--- src/rtl/branch_condition_evaluator.sv ---
// Per-thread branch predicate unit for a barrel-threaded core.
// Evaluates one thread's entry per cycle and registers the decision.
module branch_condition_evaluator #(
    parameter int PC_WIDTH       = 10,
    parameter int THREAD_COUNT   = 8,
    parameter int THREAD_WIDTH   = 3,
    parameter int COND_WIDTH     = 8,
    parameter int COND_SEL_WIDTH = 3
) (
    input  logic                      clock,
    input  logic                      reset,
    input  logic [PC_WIDTH-1:0]       pc,
    input  logic [COND_WIDTH-1:0]     flags,
    input  logic                      cfg_wren,
    input  logic [THREAD_WIDTH-1:0]   cfg_thread,
    input  logic [PC_WIDTH-1:0]       cfg_origin,
    input  logic [PC_WIDTH-1:0]       cfg_destination,
    input  logic [COND_SEL_WIDTH-1:0] cfg_cond_sel,
    input  logic                      cfg_enable,
    output logic                      jump,
    output logic [PC_WIDTH-1:0]       jump_destination,
    output logic [THREAD_WIDTH-1:0]   jump_thread
);

    localparam logic [THREAD_WIDTH-1:0] LAST_THREAD = THREAD_WIDTH'(THREAD_COUNT - 1);

    typedef struct packed {
        logic [PC_WIDTH-1:0]       origin;
        logic [PC_WIDTH-1:0]       destination;
        logic [COND_SEL_WIDTH-1:0] cond_sel;
        logic                      enable;
    } entry_t;

    entry_t                    entry_q [THREAD_COUNT];
    entry_t                    entry_d [THREAD_COUNT];
    logic [THREAD_WIDTH-1:0]   thread_q;
    logic [THREAD_WIDTH-1:0]   thread_d;
    logic                      jump_q;
    logic                      jump_d;
    logic [PC_WIDTH-1:0]       jump_destination_q;
    logic [PC_WIDTH-1:0]       jump_destination_d;
    logic [THREAD_WIDTH-1:0]   jump_thread_q;
    logic [THREAD_WIDTH-1:0]   jump_thread_d;

    entry_t                    cur_entry;
    logic [COND_WIDTH-1:0]     cond_vec;
    logic                      taken;

    // The always and constant-low positions are pinned here so that stray
    // upstream bits can never turn an unconditional or never-taken entry around.
    always_comb begin
        cond_vec    = flags;
        cond_vec[0] = 1'b1;
        cond_vec[5] = 1'b0;
        cond_vec[6] = 1'b0;
    end

    assign cur_entry = entry_q[thread_q];
    assign taken     = cur_entry.enable
                     && (pc == cur_entry.origin)
                     && cond_vec[cur_entry.cond_sel];

    always_comb begin
        thread_d           = (thread_q == LAST_THREAD) ? '0 : thread_q + 1'b1;
        jump_d             = taken;
        jump_destination_d = taken ? cur_entry.destination : '0;
        jump_thread_d      = thread_q;
    end

    // Evaluation above reads entry_q, so a write landing on the evaluating
    // thread only takes effect for that thread's next slot.
    always_comb begin
        entry_d = entry_q;
        if (cfg_wren && (cfg_thread <= LAST_THREAD)) begin
            entry_d[cfg_thread].origin      = cfg_origin;
            entry_d[cfg_thread].destination = cfg_destination;
            entry_d[cfg_thread].cond_sel    = cfg_cond_sel;
            entry_d[cfg_thread].enable      = cfg_enable;
        end
    end

    always_ff @(posedge clock) begin
        if (reset) begin
            thread_q           <= '0;
            jump_q             <= 1'b0;
            jump_destination_q <= '0;
            jump_thread_q      <= '0;
            for (int i = 0; i < THREAD_COUNT; i++) begin
                entry_q[i] <= '0;
            end
        end else begin
            thread_q           <= thread_d;
            jump_q             <= jump_d;
            jump_destination_q <= jump_destination_d;
            jump_thread_q      <= jump_thread_d;
            entry_q            <= entry_d;
        end
    end

    assign jump             = jump_q;
    assign jump_destination = jump_destination_q;
    assign jump_thread      = jump_thread_q;

endmodule

--- config.mk ---
export PLATFORM = asap7
export DESIGN_NAME = branch_condition_evaluator
export DESIGN_NICKNAME = d
export VERILOG_FILES = /design/src/rtl/branch_condition_evaluator.sv
export SDC_FILE = /design/constraint.sdc
export NUM_CORES = 1
export LEC_CHECK = 0
export BUFFER_PORTS_ARGS = -buffer_cell BUFx4_ASAP7_75t_R
export CAP_MARGIN = 20
export CORE_UTILIZATION = 49
export CORNER = WC
export DETAILED_ROUTE_END_ITERATION = 10
export HOLD_SLACK_MARGIN = 15.0
export PLACE_DENSITY = 0.67
export SLEW_MARGIN = 20
export SYNTH_ARGS = -nofsm -noshare
export SYNTH_HDL_FRONTEND = slang
export SYNTH_SLANG_ARGS = --single-unit
--- constraint.sdc ---
# times in ps, capacitances in fF
create_clock -name clock -period 1060 [get_ports clock]
set_input_delay 53 -clock clock [delete_from_list [all_inputs] [get_ports clock]]
set_output_delay 53 -clock clock [all_outputs]
set_load 2 [all_outputs]
Word-level counts from Yosys, hierarchy flattened

Index checks and enable logic that the tools add are counted.

Output and inout bits: 14
Input port bits: 48
Logic and storage cells: 68
Flip-flop bits (word level): 209

Bitwise logic cells: 3
Reduce and logical (&&, ||, !) cells: 5
Add/subtract/negate cells: 1
$lt $le $gt $ge: 4
Equality and inequality tests: 2
Muxes and demuxes: 17

Operators with widths:

| cell                | number |
|---|---|
| $bwmux 192          | 4 |
| $demux 24 s3        | 4 |
| $bmux 24 s3         | 1 |
| $mux 24             | 3 |
| $mux 14             | 1 |
| $eq 10x10->1        | 1 |
| $ge 4x4->1 const B  | 2 |
| $not 3->4           | 2 |
| $lt 3x4->1 const B  | 1 |
| $lt 4x1->1 const B  | 1 |
| $mux 4              | 1 |
| $reduce_or 2->1     | 2 |
| $add 3x1->3 const B | 1 |
| $bmux 1 s3          | 1 |
| $eq 3x3->1 const B  | 1 |
| $logic_and 1x1->1   | 3 |
| $mux 1              | 2 |
| $not 1->1           | 1 |

Logic depth before layout (Yosys ltp)

Gate-level depths: netlist of the first run.

Depth after elaboration: 9
Mapped depth: 11
Mapped depth without buffers: 7

Worst setup path after synthesis of the first run

Ideal clock, no wire load.

Path kind: flip-flop to flip-flop
From: register thread_q[2] (netlist: jump_thread_d[2])
To: register jump_destination_q[1] (netlist: jump_destination[1])
Stages on the path, launching flop included: 9
Arrival time: 493.6 ps
Setup time: 29.9 ps
Period minus slack after synthesis: 523.6 ps
Slack: 536.4 ps
Required time: 1030.1 ps
Path buffers: 1
Cells stage by stage: DFFHQNx1 > INVx2 > AND2x2 > OA211x2 > OR4x1 > XNOR2x2 > AND5x1 > BUFx6f > AND5x2

Longest elaborated chain between the ends: 9
Elaborated cells between the ends (all ways): 11
Classes of those cells: eq/ne (1); mux (5); bitwise (2); reduce/logical (3)

Ends and longest elaborated chain:

| element                                                           | line   | text |
|---|---|---|
| from (decl)                                                       | 36     | `logic [THREAD_WIDTH-1:0] thread_q;` |
| from (signal assigned)                                            | 92     | `thread_q <= thread_d;` |
| $not 3->4 (not written as such) *                                 | 58     | `assign cur_entry = entry_q[thread_q];` |
| $bmux 24 s3 *                                                     | 58     |  |
| $mux 24 (not written as such) * (2 in series)                     | 58     |  |
| $bmux 1 s3 or $eq 10x10->1 (tied branches)                        | 61, 60 |  |
| $mux 1 (not written as such) or $logic_and 1x1->1 (tied branches) | 61, 60 |  |
| $logic_and 1x1->1                                                 | 61     | `&& cond_vec[cur_entry.cond_sel];` |
| $not 1->1 (no line)                                               | -      |  |
| $reduce_or 2->1 (no line)                                         | -      |  |
| to (signal assigned)                                              | 94     | `jump_destination_q <= jump_destination_d;` |
| to (decl)                                                         | 40     | `logic [PC_WIDTH-1:0] jump_destination_q;` |

Mark *: on every way between the ends. The rest lies on a longest branch, timed or not. The select of a mux whose other input is x is not followed.
A chain may end at the register's enable or synchronous reset.

Final worst setup path of the first run

From: register thread_q[0] (netlist: jump_thread_d[0])
To: register jump_destination_q[0] (netlist: jump_destination[0])

Same word-level chain as after synthesis.

==> results_dict.tcl, run 1 <==
set metrics [dict create \
    period_share_pct 72.8 \
    grt_pass1_vias 8743 \
    synth_cells 1280 \
    final_nets 1209 \
    path_max_fanout 50 \
    insertion_delay_ps 141 \
    fin_util_pct 50.2 \
    criticalPathCategory "reg2reg" \
    vias 10000 \
    postCtsSetupBuffers 0 \
    die_h_um 20.0 \
    cts.sink_count 209 \
    tightest_slew_ps 234 \
    async_flop_share_pct 0 \
    crit_required_ps 1173 \
    min_path_cells 4 \
    cts_tree "built" \
    cp_cell_sequence "BUFx5 > AND2x2 > AO33x2 > OR3x1 > XNOR2x2 > AND4x1 > AND5x1" \
    drt_wl_total_um 2990 \
    tns_ps 0 \
    path_depth 7 \
    fmax_mhz 1300 \
    relSlewSlack_pct 26.8 \
    cp_slowest_cell "DFFHQNx3" \
    avgSynthCellArea_um2 0.125 \
    powerDensity_nw_per_um2 2550 \
    fin_skew_ps 9.77 \
    grt_max_degree 143 \
    drtIter0Drc 332 \
    core-area_um2 320 \
    drc_errors 0 \
    path_delay_family "simple AND/OR/NAND/NOR gates" \
    syn_to_final_growth_pct 0.795 \
    maxCapViolCount 0 \
    synthTopCellsByCount "285 x NAND2x1, 271 x BUFx2, 262 x OA211x2" \
    avgViaCountPerCell 7.66 \
    ys_seq_area_share_pct 38.2 \
    slew_violations 0 \
    avgRoutedWirePerCell_um 2.28 \
    critical-path-max-stage-delay_ps 172 \
    start_util_pct 49.8 \
    synth_top_area_share_pct 38.2 \
    overflow 0 \
    rsz0062_at_grt "no" \
    grt_first_pass_wirelength_um 4640 \
    ys_seq_elements 209 \
    hold_path_class "in2reg" \
    status "completed" \
    ant_nets 0 \
    cts-root-buf "BUFx4" \
    drt_first_pass_iters 4 \
    cts_buffers 26 \
    portBuffers 58 \
    ys.warnings.count 1 \
    cp-end-kind "flop" \
    worstSetupStartpointType "flop" \
    dp_hpwl_um 1740 \
    boundaryPins 62 \
    rows 66 \
    n_antenna_cell 0 \
    h-tree-depth 1 \
    power.leakage_uw 2.10 \
    clk_transition_reported_paths_ps 23 \
    setup_viol 0 \
    syn_area_um2 160 \
    critPathBufInv 1 \
    drive_above_1_share_pct 43.6 \
    fp.dieW_um 20.0 \
    ctsLongestPathBuffers 3 \
    arrival_ps 885 \
    synthFlopType "DFFHQNx1" \
    synth_top_cell_by_area "DFFHQNx1" \
    gp_congestion 0.554 \
    n_fill_cell 1644 \
    finalCriticalPeriod_ps 772 \
    vdd_ir_drop_max_mv 0.665 \
    reg2reg_depth 7 \
    floorplan.die_area_um2 402 \
    grt_usage_pct 8.82 \
    ys_types 37 \
    synth.area.top_cells "DFFHQNx1 38%, OA211x2 19%, NAND2x1 16%" \
    synth_most_common_cell "NAND2x1" \
    synth_nets 1328 \
    finalHoldViolations 0 \
]
## logic make-up after synthesis
| kind of cell | count (synthesis) | synth area share, % |
|---|---|---|
| AO/OA/AOI/OAI | 307 | 22.6 |
| XOR/XNOR | 6 | 0.603 |
| buffers and inverters | 381 | 16.6 |
| flip-flops | 209 | 38.2 |
| AND/OR/NAND/NOR | 377 | 22.0 |
## path summary, 6_finish.rpt
kind,end,startpoint,slack (ps)
setup / recovery,jump_destination[0],jump_thread_d[0],288
setup reg to reg,jump_destination[0],jump_thread_d[0],288
hold reg to reg,entry_q[122],entry_q[122],124
hold / removal,entry_q[125],cfg_thread[2],32
## metal layers
layer  wire, um  GRT usage, %  vias to the layer above  part of all wire, %
M5           58          1.55                        0                  1.9
M2         1340          23.9                     5580                   45
M3         1310          15.7                      484                   44
M7            0             0                        -                    0
M4          280          2.06                       60                  9.4
M6            0             0                        0                    0
M1            -             -                     3924                    -
## state kept, by name, summed over array words and instances, names as in the netlist
| signal | count |
|---|---|
| entry_q | 192 |
| jump_thread | 3 |
| jump_destination | 10 |
| jump | 1 |
| jump_thread_d | 3 |
## worst register-to-register path, delay by kind of cell, from the launching register on
| family | cells | stage delay, ps |
|---|---|---|
| AO/OA/AOI/OAI | 1 | 63 |
| flip-flops | 1 | 172 |
| XOR/XNOR | 1 | 46 |
| buffers and inverters | 1 | 116 |
| AND/OR/NAND/NOR | 4 | 347 |
## cell usage in the layout, fill, tap and decap left out, types with 4 or more instances in the layout
cell type  count
BUFx2         81
OA21x2         4
BUFx6f         5
BUFx4f         4
DFFHQNx1     207
BUFx8         24
BUFx10         4
AND2x2        26
AO21x1        13
OR3x1         34
INVx1         89
BUFx3          5
OR2x2          4
NOR2x1         7
AND5x2         9
OA22x2         4
OA211x2      262
NAND2x1      285
XNOR2x2        5
BUFx4         61
## where the power goes
part	switching, uW	total, uW	internal (uW)
registers	5.92	200	193
clock network	63.3	145	81.5
logic	30.9	65.2	32.9
total	100	410	308
## final cells by class
type                            count  area [um^2]  area share (%)
Clock buffer                       47         6.18            3.84
Inverter                           93         4.17            2.59
Sequential cell                   209         61.0            37.9
Timing Repair Buffer              141         13.5            8.38
Multi-Input combinational cell    690         72.2            44.9
Tap cell                          132         3.85            2.39
## what timing repair did
item / CTS / global route
endpoints found under the hold margin: 195 / 0
endpoints found under the setup margin: 0 / 0
hold buffers: 53 / 0
resized for setup: 0 / 0
## stage by stage
step                      power, uW  cell area (um^2)  setup slack (ps)  hold slack [ps]  std cells
after floorplan                 264               160               536             45.8       1280
after global placement          267               149               295             92.5       1200
after detailed placement        267               149               294             92.5       1202
after CTS                       410               159               287             25.4       1302
after global routing            421               161               270             19.6       1312
final                           410               161               288             32.5       1312
Power figures use the tool's default switching activity.
==> run 2, diff against run 1 <==
--- a/config.mk
+++ b/config.mk
@@ -11,7 +11,7 @@
 export CORNER = WC
 export DETAILED_ROUTE_END_ITERATION = 10
 export HOLD_SLACK_MARGIN = 15.0
-export PLACE_DENSITY = 0.67
+export PLACE_DENSITY = 0.7
 export SLEW_MARGIN = 20
 export SYNTH_ARGS = -nofsm -noshare
 export SYNTH_HDL_FRONTEND = slang
==> constraint.sdc (replaced) <==
# times in ps, capacitances in fF
create_clock -name clock -period 620 [get_ports clock]
set_input_delay 31 -clock clock [delete_from_list [all_inputs] [get_ports clock]]
set_output_delay 31 -clock clock [all_outputs]
set_load 2 [all_outputs]
==> results_dict.tcl, run 2 (synthesis gave the netlist of run 1 again) <==
set metrics [dict create \
    status "completed" \
    min_path_cells 5 \
    boundaryPins 62 \
    rows 66 \
    final_common_cell "NAND2x1" \
    vdd_ir_drop_max_mv 1.65 \
    dp_hpwl_um 1680 \
    core-area_um2 320 \
    relSlewSlack_pct 23.4 \
    layout_common_cells "285 x NAND2x1, 262 x OA211x2, 207 x DFFHQNx1" \
    n_fill_cell 1654 \
    largest_register "entry_q" \
    avgRoutedWirePerCell_um 2.16 \
    start_util_pct 49.8 \
    cp-end-kind "flop" \
    tightest_slew_ps 245 \
    maxCapViolCount 0 \
    grt_max_degree 96 \
    criticalPathCategory "reg2reg" \
    drive_above_1_share_pct 45.9 \
    finalCriticalPeriod_ps 607 \
    fmax_mhz 1650 \
    fp.dieW_um 20.0 \
    r2r_slack_ps 13 \
    n_antenna_cell 0 \
    period_share_pct 97.9 \
    path_max_fanout 15 \
    avgViaCountPerCell 7.56 \
    tns_ps 0 \
    gp_congestion 0.548 \
    setup_viol 0 \
    final_nets 1258 \
    postCtsSetupBuffers 0 \
    syn_to_final_growth_pct 4.14 \
    drt_first_pass_iters 4 \
    hold-worst-slack_ps 23.2 \
    cts.sink_count 209 \
    overflow 0 \
    crit_required_ps 735 \
    drt_wl_total_um 2950 \
    hold_path_end "jump_destination[0]" \
    grt_first_pass_wirelength_um 4640 \
    powerDensity_nw_per_um2 4390 \
    rr_startpoint "jump_thread_d[1]" \
    worstSetupStartpointType "flop" \
    ctsLongestPathBuffers 3 \
    vias 10300 \
    power.leakage_uw 2.22 \
    grt_pass1_vias 9000 \
    arrival_ps 722 \
    hold_path_class "in2reg" \
    slew_violations 0 \
    finalHoldViolations 0 \
    insertion_delay_ps 142 \
    reg2reg_depth 8 \
    grt_usage_pct 8.67 \
    h-tree-depth 1 \
    worstReg2RegEnd "jump_destination[0]" \
    portBuffers 58 \
    fin_util_pct 51.9 \
    die_h_um 20.0 \
    fin_cells 1362 \
    cts_buffers 27 \
    ant_nets 0 \
    drc_errors 0 \
    cts_tree "built" \
    drtIter0Drc 365 \
    clk_transition_reported_paths_ps 23 \
    largest_reg_flops 192 \
    fin_skew_ps 9.96 \
    cts-root-buf "BUFx4" \
    hold_start "flags[3]" \
    dp.cells 1211 \
    rsz0062_at_grt "no" \
    floorplan.die_area_um2 402 \
]
## run 2: changes by cell type in the layout (fill, tap and decap cells not counted), moves of 2 or more
cell,previous run,this run
BUFx4f,4,8
BUFx12,0,4
BUFx16f,2,0
BUFx3,5,12
BUFx12f,0,6
BUFx5,2,6
BUFx2,81,108
## run 2: final cells by class
type                       instances  area (um^2)  share of cell area (%)
clock buffer                      48         6.91                    4.16
clock inverter                     1        0.102                  0.0614
inverter                          93         4.17                    2.51
multi-input combinational        690         72.2                    43.4
sequential                       209         61.0                    36.7
tap                              132         3.85                    2.32
timing repair buffer             189         18.0                    10.8
## run 2: where the power goes
part           switching [uW]  total (uW)  internal, uW
clock network             112         272           160
registers                8.28         339           330
logic                    55.7         117          59.8
## run 2: worst max-delay path by stage
stage | slack [ps] | start | to | cells after the start
floorplan | 96 | jump_thread_d[2] | jump_destination[1] | 8
global placement | 21 | jump_thread_d[1] | jump_destination[0] | 8
detailed placement | 18 | jump_thread_d[1] | jump_destination[0] | 8
CTS | 13 | jump_thread_d[1] | jump_destination[0] | 8
global route | 3 | jump_thread_d[1] | jump_destination[0] | 8
finish | 13 | jump_thread_d[1] | jump_destination[0] | 8
## run 2: worst max-delay path, cell delays in order, from the launching register on
cell and delay, ps:
DFFHQNx3 100, BUFx3 60, NOR2x1 54, OA211x2 77
OR4x1 61, XNOR2x2 47, AND5x1 59, BUFx5 51
AND5x1 65
## run 2: metrics by stage
stage / setup WS [ps] / total power, uW / area [um^2]
3_5_place_dp: 18.1 / 457 / 150
3_3_place_gp: 20.9 / 456 / 150
4_1_cts: 13.1 / 728 / 163
5_1_grt: 2.69 / 748 / 166
6_report: 13.1 / 729 / 166
2_1_floorplan: 96.4 / 450 / 160
## run 2: repair_timing
action,4_1_cts,5_1_grt
endpoints found under the hold margin,206,99
hold buffers,78,14
setup endpoints to repair,0,1
gates resized for setup,0,1
## run 2: per-layer routing
layer / track usage (%) / vias to the layer above / part of all wire, % / wire [um]
M4: 1.93 / 65 / 9.0 / 265
M7: 0 / - / 0 / 0
M1: - / 4023 / - / -
M3: 16.1 / 565 / 45 / 1340
M5: 1.58 / 0 / 2.1 / 61
M2: 22.7 / 5646 / 43 / 1280
M6: 0 / 0 / 0 / 0
==> run 3, diff against run 2 <==
--- a/config.mk
+++ b/config.mk
@@ -7,11 +7,11 @@
 export LEC_CHECK = 0
 export BUFFER_PORTS_ARGS = -buffer_cell BUFx4_ASAP7_75t_R
 export CAP_MARGIN = 20
-export CORE_UTILIZATION = 49
+export CORE_UTILIZATION = 45
 export CORNER = WC
 export DETAILED_ROUTE_END_ITERATION = 10
 export HOLD_SLACK_MARGIN = 15.0
-export PLACE_DENSITY = 0.7
+export PLACE_DENSITY = 0.65
 export SLEW_MARGIN = 20
 export SYNTH_ARGS = -nofsm -noshare
 export SYNTH_HDL_FRONTEND = slang
==> results_dict.tcl, run 3 (synthesis gave the netlist of run 1 again) <==
set metrics [dict create \
    status "completed" \
    syn_to_final_growth_pct 4.62 \
    largest_reg_flops 192 \
    wl_m3_um 1350 \
    final_nets 1266 \
    postCtsSetupBuffers 0 \
    grt_usage_pct 8.18 \
    core-area_um2 350 \
    hold_path_class "in2reg" \
    largest_register "entry_q" \
    r2r_slack_ps 19 \
    rsz0062_at_grt "no" \
    avgRoutedWirePerCell_um 2.18 \
    fmax_mhz 1660 \
    cts.sink_count 209 \
    setup_viol 0 \
    boundaryPins 62 \
    clk_transition_reported_paths_ps 24 \
    cts_tree "built" \
    rr_startpoint "jump_thread_d[0]" \
    final_common_cell "NAND2x1" \
    gp_congestion 0.550 \
    powerDensity_nw_per_um2 4410 \
    vdd_ir_drop_max_mv 1.46 \
    h-tree-depth 1 \
    finalHoldViolations 0 \
    fin_util_pct 47.7 \
    ctsLongestPathBuffers 3 \
    grt_first_pass_wirelength_um 4640 \
    dp_hpwl_um 1760 \
    die_h_um 20.8 \
    floorplan.die_area_um2 434 \
    tightest_slew_ps 232 \
    hold_path_end "jump" \
    grt_pass1_vias 9019 \
    cp-end-kind "flop" \
    tns_ps 0 \
    drt_wl_total_um 3000 \
    finalCriticalPeriod_ps 601 \
    worstReg2RegEnd "jump_destination[0]" \
    rows 69 \
    avgViaCountPerCell 7.57 \
    worstSetupStartpointType "flop" \
    start_util_pct 45.6 \
    fin_skew_ps 12.6 \
    wl_m4_um 263 \
    period_share_pct 96.9 \
    insertion_delay_ps 145 \
    slew_violations 0 \
    layout_common_cells "285 x NAND2x1, 262 x OA211x2, 207 x DFFHQNx1" \
    highest_layer "M6" \
    drt_first_pass_iters 4 \
    path_max_fanout 19 \
    min_path_cells 5 \
    cts-root-buf "BUFx4" \
    m2Wirelength_um 1330 \
    power.leakage_uw 2.23 \
    startpoint "jump_thread_d[0]" \
    ant_nets 0 \
    vias 10400 \
    hold_start "pc[6]" \
    crit_required_ps 740 \
    maxCapViolCount 0 \
    overflow 0 \
    reg2reg_depth 9 \
    n_antenna_cell 0 \
    arrival_ps 721 \
    grt_max_degree 85 \
    drtIter0Drc 284 \
    drive_above_1_share_pct 46.3 \
    criticalPathCategory "reg2reg" \
    cts_buffers 26 \
    drc_errors 0 \
    fp.dieW_um 20.8 \
    relSlewSlack_pct 27.5 \
    portBuffers 58 \
]
[run 3: changes by cell type in the layout (fill, tap and decap cells not counted), sizes merged]
| cell | previous run | this run |
|---|---|---|
| BUF | 237 | 245 |
[run 3: cell type report]
cell class	instances	area, um^2
sequential	209	61.0
timing repair buffer	198	18.5
tap	138	4.02
inverter	93	4.17
multi-input combinational	690	72.2
clock inverter	1	0.0729
fill	1755	183
clock buffer	47	7.06
[run 3: report_power, final]
group | internal [uW] | leakage (uW) | switching (uW)
Combinational | 61.4 | 1.55 | 55.9
Clock | 165 | 0.130 | 113
Sequential | 330 | 0.544 | 8.45
[run 3: worst max path at each step]
stage / end
detailed placement: jump_destination[0]
global placement: jump_destination[0]
global route: jump_destination[0]
CTS: jump_destination[0]
finish: jump_destination[0]
floorplan: jump_destination[1]
[run 3: what timing repair did]
| item | CTS | global route |
|---|---|---|
| hold buffers | 93 | 8 |
| hold endpoints to repair | 206 | 46 |
| resized for setup | 0 | 0 |
[run 3: layer usage]
layer  global-route usage, %  vias to the layer above
M6                         0                        0
M1                         -                     4039
M4                      1.86                       71
M7                         0                        -
M3                      15.3                      534
M5                      1.28                        2
M2                      21.5                     5764
[run 3: critical path: stages, from the launching register on]
cell      delay (ps)
DFFHQNx3         118
INVx3             57
BUFx2             58
NAND2x1           16
OA211x2           55
OR4x1             74
AOI22x1           27
AND4x1            46
BUFx5             46
AND5x1            64
[run 3: metrics by stage]
step | instance area [um^2] | hold WS (ps) | setup slack (ps) | power, uW | std cells
floorplan | 160 | 23.8 | 96.4 | 450 | 1280
global placement | 150 | 72.1 | 27.6 | 457 | 1219
detailed placement | 150 | 72.1 | 26.9 | 457 | 1219
CTS | 164 | 15.5 | 25.7 | 735 | 1360
global route | 167 | 15.5 | 6.60 | 755 | 1376
finish | 167 | 22.6 | 19.1 | 736 | 1376
